$ cat src/rtl/bus_reg_bank_if.sv
// rtl/bus_reg_bank_if.sv - bus-side signal bundle for the processor-bus register bank
//
// Groups the bank's bus inputs and architectural register outputs.
//   busin    [BUS_W] bus value to capture
//   write_en [5]     write-select code, 0 = no write
//   inc_sel  [3]     increment select, 0 = none
//   pc, ir, ar       16-bit program counter / instruction / address registers
//   ac               24-bit accumulator
//   x, y, z          8-bit loop indices
//   stxy, styz, stxz 16-bit matrix stride/base registers
//   r, r1, r2, r3    general registers (16/8/24/16 bits)
//   dr               8-bit data register
//   wr_done          one-cycle pulse after a write took effect
// Modports: master drives the selects and bus value, slave is the bank.
interface bus_reg_bank_if #(
   parameter int BUS_W = 24
);
   logic [BUS_W-1:0] busin;
   logic [4:0]       write_en;
   logic [2:0]       inc_sel;
   logic [15:0]      pc;
   logic [15:0]      ir;
   logic [15:0]      ar;
   logic [23:0]      ac;
   logic [7:0]       x;
   logic [7:0]       y;
   logic [7:0]       z;
   logic [15:0]      stxy;
   logic [15:0]      styz;
   logic [15:0]      stxz;
   logic [15:0]      r;
   logic [7:0]       r1;
   logic [23:0]      r2;
   logic [15:0]      r3;
   logic [7:0]       dr;
   logic             wr_done;

   modport master (
      output busin, write_en, inc_sel,
      input  pc, ir, ar, ac, x, y, z, stxy, styz, stxz,
      input  r, r1, r2, r3, dr, wr_done
   );

   modport slave (
      input  busin, write_en, inc_sel,
      output pc, ir, ar, ac, x, y, z, stxy, styz, stxz,
      output r, r1, r2, r3, dr, wr_done
   );
endinterface

$ cat src/rtl/bus_reg_bank.sv
// rtl/bus_reg_bank.sv - architectural register bank fed by the shared processor bus
//
// Each rising edge captures busin into at most one register chosen by
// write_en and applies at most one increment chosen by inc_sel. Outputs are
// straight register outputs and feed back to the bus read multiplexer.
//   clk    rising-edge clock
//   rst_n  asynchronous active-low reset (pc -> PC_RST, all else -> 0)
//   bus    bus_reg_bank_if.slave: busin/write_en/inc_sel in, registers and
//          wr_done out
// Optional build macro BUS_REG_BANK_ACCUM_EN: write code 18 accumulates
// busin into ac (modulo 2^24) and pulses wr_done.
module bus_reg_bank #(
   parameter int          BUS_W  = 24,
   parameter logic [15:0] PC_RST = 16'd0
) (
   input  logic           clk,
   input  logic           rst_n,
   bus_reg_bank_if.slave  bus
);

   // Write-select codes, shared with the bus read side. Codes 1 and 2 name
   // the instruction/data memories, which are sources only.
   localparam logic [4:0] WR_PC   = 5'd3;
   localparam logic [4:0] WR_IR   = 5'd4;
   localparam logic [4:0] WR_AR   = 5'd5;
   localparam logic [4:0] WR_AC   = 5'd6;
   localparam logic [4:0] WR_X    = 5'd7;
   localparam logic [4:0] WR_Y    = 5'd8;
   localparam logic [4:0] WR_Z    = 5'd9;
   localparam logic [4:0] WR_STXY = 5'd10;
   localparam logic [4:0] WR_STYZ = 5'd11;
   localparam logic [4:0] WR_STXZ = 5'd12;
   localparam logic [4:0] WR_R    = 5'd13;
   localparam logic [4:0] WR_R1   = 5'd14;
   localparam logic [4:0] WR_R2   = 5'd15;
   localparam logic [4:0] WR_R3   = 5'd16;
   localparam logic [4:0] WR_DR   = 5'd17;
`ifdef BUS_REG_BANK_ACCUM_EN
   localparam logic [4:0] WR_ACC  = 5'd18;
`endif

   localparam logic [2:0] INC_PC  = 3'd1;
   localparam logic [2:0] INC_AR  = 3'd2;
   localparam logic [2:0] INC_X   = 3'd3;
   localparam logic [2:0] INC_Y   = 3'd4;
   localparam logic [2:0] INC_Z   = 3'd5;
   localparam logic [2:0] CLR_XYZ = 3'd6;

   logic [BUS_W-1:0] busin_w;
   logic [23:0]      bus24;

   logic [15:0] pc_q,   pc_d;
   logic [15:0] ir_q,   ir_d;
   logic [15:0] ar_q,   ar_d;
   logic [23:0] ac_q,   ac_d;
   logic [7:0]  x_q,    x_d;
   logic [7:0]  y_q,    y_d;
   logic [7:0]  z_q,    z_d;
   logic [15:0] stxy_q, stxy_d;
   logic [15:0] styz_q, styz_d;
   logic [15:0] stxz_q, stxz_d;
   logic [15:0] r_q,    r_d;
   logic [7:0]  r1_q,   r1_d;
   logic [23:0] r2_q,   r2_d;
   logic [15:0] r3_q,   r3_d;
   logic [7:0]  dr_q,   dr_d;
   logic        wr_done_q, wr_done_d;

   // Registers are at most 24 bits wide; anything above is discarded.
   assign busin_w = bus.busin;
   assign bus24   = busin_w[23:0];

   // Next-state: the increment is applied first and the write second, so a
   // write to the same register overrides the increment, while a write to a
   // different register leaves the increment intact. The same ordering makes
   // "write x/y/z with clear-all" keep only the written index.
   always_comb begin
      pc_d      = pc_q;
      ir_d      = ir_q;
      ar_d      = ar_q;
      ac_d      = ac_q;
      x_d       = x_q;
      y_d       = y_q;
      z_d       = z_q;
      stxy_d    = stxy_q;
      styz_d    = styz_q;
      stxz_d    = stxz_q;
      r_d       = r_q;
      r1_d      = r1_q;
      r2_d      = r2_q;
      r3_d      = r3_q;
      dr_d      = dr_q;
      wr_done_d = 1'b0;

      case (bus.inc_sel)
         INC_PC:  pc_d = pc_q + 16'd1;
         INC_AR:  ar_d = ar_q + 16'd1;
         INC_X:   x_d  = x_q + 8'd1;
         INC_Y:   y_d  = y_q + 8'd1;
         INC_Z:   z_d  = z_q + 8'd1;
         CLR_XYZ: begin
            x_d = 8'd0;
            y_d = 8'd0;
            z_d = 8'd0;
         end
         default: ;
      endcase

      case (bus.write_en)
         WR_PC: begin
            pc_d      = bus24[15:0];
            wr_done_d = 1'b1;
         end
         WR_IR: begin
            ir_d      = bus24[15:0];
            wr_done_d = 1'b1;
         end
         WR_AR: begin
            ar_d      = bus24[15:0];
            wr_done_d = 1'b1;
         end
         WR_AC: begin
            ac_d      = bus24;
            wr_done_d = 1'b1;
         end
         WR_X: begin
            x_d       = bus24[7:0];
            wr_done_d = 1'b1;
         end
         WR_Y: begin
            y_d       = bus24[7:0];
            wr_done_d = 1'b1;
         end
         WR_Z: begin
            z_d       = bus24[7:0];
            wr_done_d = 1'b1;
         end
         WR_STXY: begin
            stxy_d    = bus24[15:0];
            wr_done_d = 1'b1;
         end
         WR_STYZ: begin
            styz_d    = bus24[15:0];
            wr_done_d = 1'b1;
         end
         WR_STXZ: begin
            stxz_d    = bus24[15:0];
            wr_done_d = 1'b1;
         end
         WR_R: begin
            r_d       = bus24[15:0];
            wr_done_d = 1'b1;
         end
         WR_R1: begin
            r1_d      = bus24[7:0];
            wr_done_d = 1'b1;
         end
         WR_R2: begin
            r2_d      = bus24;
            wr_done_d = 1'b1;
         end
         WR_R3: begin
            r3_d      = bus24[15:0];
            wr_done_d = 1'b1;
         end
         WR_DR: begin
            dr_d      = bus24[7:0];
            wr_done_d = 1'b1;
         end
`ifdef BUS_REG_BANK_ACCUM_EN
         // Uses the pre-edge ac, so ac->bus->ac feedback is hazard-free.
         WR_ACC: begin
            ac_d      = ac_q + bus24;
            wr_done_d = 1'b1;
         end
`endif
         default: ;
      endcase
   end

   always_ff @(posedge clk or negedge rst_n) begin
      if (!rst_n) begin
         pc_q      <= PC_RST;
         ir_q      <= 16'd0;
         ar_q      <= 16'd0;
         ac_q      <= 24'd0;
         x_q       <= 8'd0;
         y_q       <= 8'd0;
         z_q       <= 8'd0;
         stxy_q    <= 16'd0;
         styz_q    <= 16'd0;
         stxz_q    <= 16'd0;
         r_q       <= 16'd0;
         r1_q      <= 8'd0;
         r2_q      <= 24'd0;
         r3_q      <= 16'd0;
         dr_q      <= 8'd0;
         wr_done_q <= 1'b0;
      end else begin
         pc_q      <= pc_d;
         ir_q      <= ir_d;
         ar_q      <= ar_d;
         ac_q      <= ac_d;
         x_q       <= x_d;
         y_q       <= y_d;
         z_q       <= z_d;
         stxy_q    <= stxy_d;
         styz_q    <= styz_d;
         stxz_q    <= stxz_d;
         r_q       <= r_d;
         r1_q      <= r1_d;
         r2_q      <= r2_d;
         r3_q      <= r3_d;
         dr_q      <= dr_d;
         wr_done_q <= wr_done_d;
      end
   end

   assign bus.pc      = pc_q;
   assign bus.ir      = ir_q;
   assign bus.ar      = ar_q;
   assign bus.ac      = ac_q;
   assign bus.x       = x_q;
   assign bus.y       = y_q;
   assign bus.z       = z_q;
   assign bus.stxy    = stxy_q;
   assign bus.styz    = styz_q;
   assign bus.stxz    = stxz_q;
   assign bus.r       = r_q;
   assign bus.r1      = r1_q;
   assign bus.r2      = r2_q;
   assign bus.r3      = r3_q;
   assign bus.dr      = dr_q;
   assign bus.wr_done = wr_done_q;

endmodule

$ cat src/flat_wrapper.sv
// flat-port wrapper written by rule: the top's interface ports become plain ports
module bus_reg_bank_flat 
#(
   parameter int          BUS_W  = 24,
   parameter logic [15:0] PC_RST = 16'd0
)
  (clk, rst_n, bus_busin, bus_write_en, bus_inc_sel, bus_pc, bus_ir, bus_ar, bus_ac, bus_x, bus_y, bus_z, bus_stxy, bus_styz, bus_stxz, bus_r, bus_r1, bus_r2, bus_r3, bus_dr, bus_wr_done);
  bus_reg_bank_if #(.BUS_W(BUS_W)) bus_i ();
  input  logic clk;
  input  logic rst_n;
  input wire logic [$bits(bus_i.busin)-1:0] bus_busin;
  input wire logic [$bits(bus_i.write_en)-1:0] bus_write_en;
  input wire logic [$bits(bus_i.inc_sel)-1:0] bus_inc_sel;
  output wire logic [$bits(bus_i.pc)-1:0] bus_pc;
  output wire logic [$bits(bus_i.ir)-1:0] bus_ir;
  output wire logic [$bits(bus_i.ar)-1:0] bus_ar;
  output wire logic [$bits(bus_i.ac)-1:0] bus_ac;
  output wire logic [$bits(bus_i.x)-1:0] bus_x;
  output wire logic [$bits(bus_i.y)-1:0] bus_y;
  output wire logic [$bits(bus_i.z)-1:0] bus_z;
  output wire logic [$bits(bus_i.stxy)-1:0] bus_stxy;
  output wire logic [$bits(bus_i.styz)-1:0] bus_styz;
  output wire logic [$bits(bus_i.stxz)-1:0] bus_stxz;
  output wire logic [$bits(bus_i.r)-1:0] bus_r;
  output wire logic [$bits(bus_i.r1)-1:0] bus_r1;
  output wire logic [$bits(bus_i.r2)-1:0] bus_r2;
  output wire logic [$bits(bus_i.r3)-1:0] bus_r3;
  output wire logic [$bits(bus_i.dr)-1:0] bus_dr;
  output wire logic [$bits(bus_i.wr_done)-1:0] bus_wr_done;
  assign bus_i.busin = bus_busin;
  assign bus_i.write_en = bus_write_en;
  assign bus_i.inc_sel = bus_inc_sel;
  assign bus_pc = bus_i.pc;
  assign bus_ir = bus_i.ir;
  assign bus_ar = bus_i.ar;
  assign bus_ac = bus_i.ac;
  assign bus_x = bus_i.x;
  assign bus_y = bus_i.y;
  assign bus_z = bus_i.z;
  assign bus_stxy = bus_i.stxy;
  assign bus_styz = bus_i.styz;
  assign bus_stxz = bus_i.stxz;
  assign bus_r = bus_i.r;
  assign bus_r1 = bus_i.r1;
  assign bus_r2 = bus_i.r2;
  assign bus_r3 = bus_i.r3;
  assign bus_dr = bus_i.dr;
  assign bus_wr_done = bus_i.wr_done;
  bus_reg_bank #(.BUS_W(BUS_W), .PC_RST(PC_RST)) u_core (.clk(clk), .rst_n(rst_n), .bus(bus_i));
endmodule
$ cat config.mk
export PLATFORM = ihp-sg13g2
export DESIGN_NAME = bus_reg_bank_flat
export DESIGN_NICKNAME = d
export VERILOG_FILES = /design/src/rtl/bus_reg_bank_if.sv /design/src/rtl/bus_reg_bank.sv /design/src/flat_wrapper.sv
export SDC_FILE = /design/constraint.sdc
export NUM_CORES = 1
export LEC_CHECK = 0
export BUFFER_PORTS_ARGS = -buffer_cell sg13g2_buf_2
export CAP_MARGIN = 10
export CORE_ASPECT_RATIO = 0.7
export CORE_MARGIN = 17
export CORE_UTILIZATION = 33
export DETAILED_ROUTE_END_ITERATION = 7
export PLACE_DENSITY = 0.65
export SETUP_SLACK_MARGIN = 0.5
export SLEW_MARGIN = 20
export SYNTH_ARGS = -nofsm -noshare
export SYNTH_HDL_FRONTEND = slang
export SYNTH_SLANG_ARGS = --single-unit
$ cat constraint.sdc
create_clock -name clk -period 1.5 [get_ports clk]
set_clock_uncertainty 0.1 [all_clocks]
set_input_delay 0.225 -clock clk [delete_from_list [all_inputs] [get_ports clk]]
set_output_delay 0.225 -clock clk [all_outputs]
set_load 0.005 [all_outputs]
Yosys cells after proc, flatten, opt, wreduce, memory -nomap -nowiden
Index checks and enable logic that the tools add are counted.
{"block": "word_totals", "reg_bits": 217, "in_bits": 34, "out_inout_bits": 217}
{"block": "op_classes", "add_sub_neg": 5, "eq_ne": 21, "muxes": 11, "n_reduce_logical": 6}
{"operator": "2-to-1 mux 16 bit", "n": 4}
{"operator": "one-hot mux 8 bit (2 select lines)", "n": 3}
{"operator": "== test 5 x 4 -> 1 bit (second input constant)", "n": 8}
{"operator": "adder 16 x 1 -> 16 bit (second input constant)", "n": 2}
{"operator": "adder 8 x 1 -> 8 bit (second input constant)", "n": 3}
{"operator": "2-to-1 mux 8 bit", "n": 3}
{"operator": "== test 5 x 3 -> 1 bit (second input constant)", "n": 4}
{"operator": "OR reduction 15 bit", "n": 1}
{"operator": "== test 5 bit (second input constant)", "n": 2}
{"operator": "== test 3 bit (second input constant)", "n": 3}
{"operator": "nonzero test 3 bit", "n": 3}
{"operator": "== test 3 x 2 -> 1 bit (second input constant)", "n": 2}
{"operator": "== test 5 x 2 -> 1 bit (second input constant)", "n": 1}
{"operator": "nonzero test 2 bit", "n": 2}
{"operator": "== test 3 x 1 -> 1 bit (second input constant)", "n": 1}
{"operator": "2-to-1 mux 1 bit", "n": 1}

Longest topological paths before layout
Gate-level depths: netlist of run 1.
{"block": "logic_depth", "ltp_word": 3, "depth_mapped": 8}

Worst setup path before layout of run 1
OpenSTA, ideal clock, no wires.
{"block": "synth_path", "path_kind": "input port to flip-flop", "from": "in bus_inc_sel[0]", "to": "reg u_core.ar_q[11] (netlist: u_core.bus.ar[11])", "setup_time_ns": 0.128, "arrival_ns": 1.061, "t_required_ns": 1.272, "path_slack_ns": 0.211, "cell_stages": 8, "cell_sequence": "buf_16 or2_1 buf_2 nor4_2 buf_4 nand4_1 xor2_1 o21ai_1"}
{"block": "synth_between", "elab_chain_cells": 2}
{"element": "from (decl)", "line_no": "flat_wrapper.sv:13", "text": "input wire logic [$bits(bus_i.inc_sel)-1:0] bus_inc_sel;"}
{"element": "== test 3 x 2 -> 1 bit", "line_no": "bus_reg_bank.sv:95", "text": "case (bus.inc_sel)"}
{"element": "nonzero test 2 bit (no line)"}
{"element": "to (signal assigned)", "line_no": "bus_reg_bank.sv:202", "text": "ar_q <= ar_d;"}
{"element": "to (decl)", "line_no": "bus_reg_bank.sv:54", "text": "logic [15:0] ar_q, ar_d;"}
No other way between the ends.
A chain may end at the register's enable or synchronous reset.

Worst setup path after layout of run 1
{"block": "layout_path", "from": "reg u_core.ar_q[1] (netlist: u_core.bus.ar[1])", "to": "reg u_core.ar_q[15] (netlist: u_core.bus.ar[15])"}
{"block": "layout_between", "elab_chain_cells": 3}
{"element": "adder 16 x 1 -> 16 bit", "line_no": "bus_reg_bank.sv:97", "text": "INC_AR: ar_d = ar_q + 16'd1;"}
{"element": "2-to-1 mux 16 bit", "line_no": "bus_reg_bank.sv:95"}
{"element": "2-to-1 mux 16 bit", "line_no": "bus_reg_bank.sv:109", "text": "case (bus.write_en)"}
No other way between the ends. The select of a mux whose other input is x is not followed.

==> summary.txt, run 1 <==
Logic synthesis
  – Largest cells by area after synthesis: dfrbpq_1, mux2_1, nand2_1, o21ai_1, xor2_1
  – Synth area leader: dfrbpq_1
  – Sequential area share after synthesis: 61.8%
  – Post-synth cell types: 32
  – Synth Warn #: 1
  – Synthesized area: 17200 um2
  – Synth Area per Inst: 22.5 um2
  – Most used flip-flop cell after synthesis: dfrbpq_1
  – Yosys top cell area share: 61.8%
  – Mapped Nets: 800
  – Post-synthesis cell count: 766
  – Synth Register Bits: 217

GRT
  – Global route overflow: 0
  – Gr usage total: 8.08%
  – Initial antenna violation count: 0
  – First-pass GRT wire length: 63.1 mm
  – Vias in the first global route: 7701
  – Largest net degree at the start of global routing: 9

Drt
  – WL final: between 40 and 50 mm
  – Routed Antenna Nets: 0
  – WL/cell: 37.4 um
  – Vias post-DR: 7185
  – DRC: 0
  – Initial DRC count: 335
  – Pre-antenna DRT Iters: 4
  – DR vias/cell: 6.03

Final layout
  – Layout area overhead: 33.9%
  – Layout Nets: 1226
  – Non-filler cells, final: 1192
  – Diodes inserted: 0
  – Most frequent cells in the layout: buf_2, dfrbpq_1, mux2_1, buf_1, nand2_1
  – Share of cells above drive strength 1: 38.6%
  – Most common cell after layout, fill and taps aside: buf_2

Timing
  – Max Fclk: around 0.73 GHz
  – Tmin final: about 1.4 ns
  – Unrepaired setup endpoints after global routing: true
  – Slew at the pin closest to its max-slew limit: 0.328 ns
  – Rel. slew slack: roughly 87%
  – Tcrit/Tclk final: 91.8%
  – Final Hold Violating Endpoints: 0
  – Pins over their fanout limit: 0
  – Final setup fails: 0
  – Setup TNS: 0 ns
  – Slew Viols, Final: 0

Worst setup path
  – Critical path capture point type: flop
  – WP data required: 1.57 ns
  – CP Class: flop to flop
  – CP max stage delay: 0.20 ns
  – Crit-path most repeated cell: nand4_1
  – Slowest-stage cell, CP: nand4_1
  – Critical-path cell list: nand4_1 -> nor4_2 -> buf_4 -> buf_8 -> nand4_1 -> xor2_1 -> o21ai_1
  – Reg2reg start: u_core.bus.ar[1]
  – Crit Path Max Fanout: 3
  – Worst Path Arrival: 1.45 ns
  – Crit path launch type: flop
  – Critical path origin: u_core.bus.ar[1]

Job
  – Max-cap violations: 0

Power and ir drop
  – Maximum vdd drop: 13.8 mV
  – Pwr per Cell Area: 788 nW/um2
  – Leak: 1970 nW
  – Tot Pwr: approximately 18 mW

Outcome
  – Status: completed

Clock network
  – Max Root-Sink Buffers: 3
  – Clock-pin transition on the worst setup and hold timing paths: about 0.03 ns
  – H-Tree Depth: 2
  – CTS sink cnt: 217
  – CTS Buf Count: 33
  – CTS tree: done
  – Clk Latency, worst-skew pair: 0.31 ns
  – Clk root buf: buf_8

Floorplanning
  – Die width: 307 um
  – Die Area: about 69000 um2
  – N_taps: 0
  – I/O Pins: 251
  – Die H: 225 um
  – Initial Utilization: 33.4%
  – CORE AREA: 51400 um2
  – Rows: 50

Min path
  – Hold Crit Class: primary input to flop
  – Worst min-delay path startpoint: bus_busin[12]

Place
  – GP Congestion: 0.568
  – Placed Cells: 1063
  – Detailed placement HPWL: 32.7 mm
  – Port bufs: 250
[final timing paths]
check	end	slack [ns]	cells after the start
worst max-delay path	u_core.bus.ar[15]	0.12	7
worst min-delay path	u_core.bus.ar[12]	0.03	3
worst max register to register	u_core.bus.ar[15]	0.12	7
worst min register to register	u_core.bus.stxz[0]	0.18	2
max in group asynchronous	u_core.bus.stxy[5]	0.71	4
min in group asynchronous	u_core.bus.y[0]	0.20	2
[cells in the mapped netlist, types with 14 or more instances]
cell / instances
a21oi_1: 14
o21ai_1: 60
nand2_1: 80
dfrbpq_1: 217
nor2_1: 23
xnor2_1: 15
buf_2: 25
buf_1: 40
mux2_1: 158
nor3_1: 15
xor2_1: 27
nand3_1: 17
[kinds of logic after synthesis]
group / count (synthesis) / share of synthesized area [%]
flops: 217 / 61.8
simple gates: 182 / 9.14
mux: 158 / 16.7
compound gates: 89 / 4.93
buf+inv: 78 / 3.91
xor+xnor: 42 / 3.54
[worst max-delay path, delay by kind of cell, from the launching register on]
family / cells / cell delay [ns]
DFF: 1 / 0.18
buffers and inverters: 2 / 0.24
and+or+nand+nor: 3 / 0.51
xor gates and xnor gates: 1 / 0.13
AOI/OAI and AO/OA: 1 / 0.08
[what timing repair did]
item	in CTS	in global routing
setup buffers	53	31
resized for setup	63	79
pin swaps	25	38
endpoints found under the setup margin	117	171
hold buffers	8	2
gates cloned	0	0
endpoints found under the hold margin	12	2
[per-layer routing]
| metal | global-route usage [%] | routed length (um) |
|---|---|---|
| Metal2 | 17.3 | 21500 |
| Metal3 | 15.0 | 22500 |
| Metal4 | 0.0859 | 539 |
| Metal5 | 0 | 16 |
[area by class of cell]
class / instances / area (um2)
Clock buffer: 34 / 1430
Inverter: 8 / 43.5
Clock inverter: 1 / 5.44
Timing Repair Buffer: 461 / 4770
Fill cell: 2927 / 28400
Multi-Input combinational cell: 471 / 6080
Sequential cell: 217 / 10700
[through the flow]
step	utilization, %	cell area (um2)	hold slack (ns)	setup slack (ns)
global placement	38.9	20000	0.185	0.0641
floorplan	-	17700	0.170	0.235
CTS	43.4	22300	0.00163	0.199
global route	44.8	23000	0.00344	0.0758
finish	44.8	23000	0.0275	0.123
detailed placement	38.9	20000	0.183	0.0769
[power by group]
| part | total [mW] | switching [mW] | internal, mW |
|---|---|---|---|
| Combinational | 3.12 | 1.22 | 1.90 |
| Sequential | 10.3 | 0.628 | 9.63 |
| Clock | 4.78 | 1.74 | 3.04 |
No activity file was read; power rests on OpenSTA's default activity.
==> inputs of run 2 (changes only) <==
ABC_CLOCK_PERIOD_IN_PS = 1500   (was unset)
REMOVE_ABC_BUFFERS = 1   (was unset)
==> summary.txt, run 2 (synthesis results as in run 1) <==
Outcome
  – Status: completed

Drt
  – Vias post-DR: 7059 (-1.8%)
  – WL/cell: 36.2 um (-3.1%)
  – Initial DRC count: 340 (+1.5%)
  – Routed Antenna Nets: 0 (unchanged)
  – WL final: 43.1 mm (-3.3%)
  – DRC: 0 (unchanged)
  – DR vias/cell: 5.93 (-1.6%)
  – Pre-antenna DRT Iters: 4 (unchanged)

Clock network
  – Clk root buf: buf_8
  – CTS Buf Count: 33 (unchanged)
  – Clock-pin transition on the worst setup and hold timing paths: 0.03 ns (about the same)
  – H-Tree Depth: 2 (unchanged)
  – Max Root-Sink Buffers: 3 (unchanged)
  – CTS tree: done
  – CTS sink cnt: 217 (unchanged)
  – Clk Latency, worst-skew pair: 0.31 ns (about the same)

Floorplanning
  – CORE AREA: 51400 um2 (unchanged)
  – Die Area: 69100 um2 (unchanged)
  – I/O Pins: 251 (unchanged)
  – N_taps: 0 (unchanged)
  – Initial Utilization: 33.4% (unchanged)
  – Die width: 307 um (unchanged)
  – Rows: 50 (unchanged)
  – Die H: 225 um (unchanged)

Timing
  – Setup ws final: 0.241 ns (+0.117 ns)
  – Slew Viols, Final: 0 (unchanged)
  – Max Fclk: 0.794 GHz (+9.3%)
  – Pins over their fanout limit: 0 (unchanged)
  – Setup TNS: 0 ns (unchanged)
  – Final setup fails: 0 (unchanged)
  – Final Hold Violating Endpoints: 0 (unchanged)
  – Unrepaired setup endpoints after global routing: true
  – Tcrit/Tclk final: 84.0% (-7.8 points)
  – Slew at the pin closest to its max-slew limit: 0.253 ns (-0.0751 ns)
  – Rel. slew slack: 89.9% (+3.0 points)
  – Tmin final: 1.26 ns (-0.117 ns)

Place
  – Detailed placement HPWL: 32.4 mm (-0.86%)
  – GP Congestion: 0.579 (+2.0%)
  – Port bufs: 250 (unchanged)
  – Pre-CTS setup slack: 0.0400 ns (-0.0369 ns)

Power and ir drop
  – Leak: 1970 nW (-0.25%)
  – Part of the power in registers: 57.0% (+0.5 points)
  – Sw frac: 19.5% (-0.23 points)
  – Maximum vdd drop: 11.7 mV (-15%)
  – Int Power: 14.5 mW (-0.77%)
  – Combinational share of power: 16.6% (-0.6 points)
  – Net Switching: 3.51 mW (-2.2%)
  – Pwr per Cell Area: 783 nW/um2 (-0.65%)
  – Clock share of power: 26.4% (about the same)

Final layout
  – Diodes inserted: 0 (unchanged)
  – Most common cell after layout, fill and taps aside: buf_2
  – Layout area overhead: 33.4%
  – Most frequent cells in the layout: buf_2, dfrbpq_1, mux2_1, buf_1, nand2_1
  – Layout Nets: 1224 (-0.16%)
  – Share of cells above drive strength 1: 38.7% (+0.15 points)

Job
  – Max-cap violations: 0 (unchanged)

GRT
  – First-pass GRT wire length: 61.9 mm (-1.9%)
  – Global route overflow: 0 (unchanged)
  – Initial antenna violation count: 0 (unchanged)
  – Vias in the first global route: 7551 (-1.9%)
  – Gr usage total: 7.89% (-0.20 points)
  – Largest net degree at the start of global routing: 9 (unchanged)

Worst setup path
  – CP Class: flop to flop
  – Critical path capture point type: flop
  – Crit Path Max Fanout: 5 (+2)
  – Worst Path Arrival: 1.33 ns (-0.12 ns)
  – WP data required: 1.57 ns (about the same)
  – Crit path launch type: flop

Min path
  – Hold Crit Class: primary input to flop
==> run 2: critical path, cell delays in order (launching register included) <==
cell and delay [ns]:
dfrbpq_1 0.23, and3_2 0.21, and4_2 0.23, nand4_1 0.15, xor2_1 0.13, o21ai_1 0.08
==> run 2: worst paths after layout <==
| kind | slack [ns] | from | depth (start not counted) | endpoint |
|---|---|---|---|---|
| max | 0.24 | u_core.bus.ar[6] | 5 | u_core.bus.ar[15] |
| min | 0.02 | bus_busin[10] | 3 | u_core.bus.pc[10] |
| max reg2reg | 0.24 | u_core.bus.ar[6] | 5 | u_core.bus.ar[15] |
| min reg2reg | 0.19 | u_core.bus.r1[1] | 2 | u_core.bus.r1[1] |
| max in group asynchronous | 0.67 | rst_n | 3 | u_core.bus.stxy[8] |
| min in group asynchronous | 0.15 | rst_n | 1 | u_core.bus.r3[2] |
==> run 2: routing by layer <==
layer | vias up | global-route usage [%] | wire length, um
Metal5 | - | 0 | 0
Metal4 | 0 | 0 | 329
Metal2 | 3347 | 17.5 | 21800
Metal1 | 3649 | - | -
Metal3 | 63 | 14.3 | 21000
==> run 2: area by class of cell <==
| type | instances | area [um2] |
|---|---|---|
| Sequential cell | 217 | 10700 |
| Clock inverter | 1 | 5.44 |
| Fill cell | 2948 | 28500 |
| Multi-Input combinational cell | 471 | 6070 |
| Clock buffer | 34 | 1430 |
| Timing Repair Buffer | 459 | 4680 |
| Inverter | 8 | 45.4 |
==> run 2: per-stage QoR <==
stage | power [mW] | cell area [um2] | utilization [%] | hold WS (ns) | cells
finish | 18.0 | 22900 | 44.6 | 0.0232 | 1190
global route | 18.6 | 22900 | 44.6 | 0.00255 | 1190
CTS | 17.8 | 22300 | 43.3 | 0.000165 | 1152
detailed placement | 12.8 | 20000 | 39.0 | 0.177 | 1070
global placement | 12.7 | 20000 | 39.0 | 0.174 | 1070
floorplan | 11.0 | 16600 | - | 0.170 | 696
==> run 2: repair_timing <==
action	CTS	global route
endpoints found under the hold margin	11	8
setup buffers	39	34
pin swaps	28	37
setup endpoints to repair	94	143
hold buffers	8	4
resized for setup	71	73
==> run 2: power groups by stage <==
stage | clock network, mW | logic [mW] | registers [mW]
5_1_grt | 4.99 | 3.24 | 10.4
4_1_cts | 4.78 | 2.82 | 10.2
3_3_place_gp | 0 | 2.43 | 10.3
2_1_floorplan | 0 | 0.897 | 10.1
3_5_place_dp | 0 | 2.48 | 10.3
6_report | 4.74 | 2.98 | 10.2
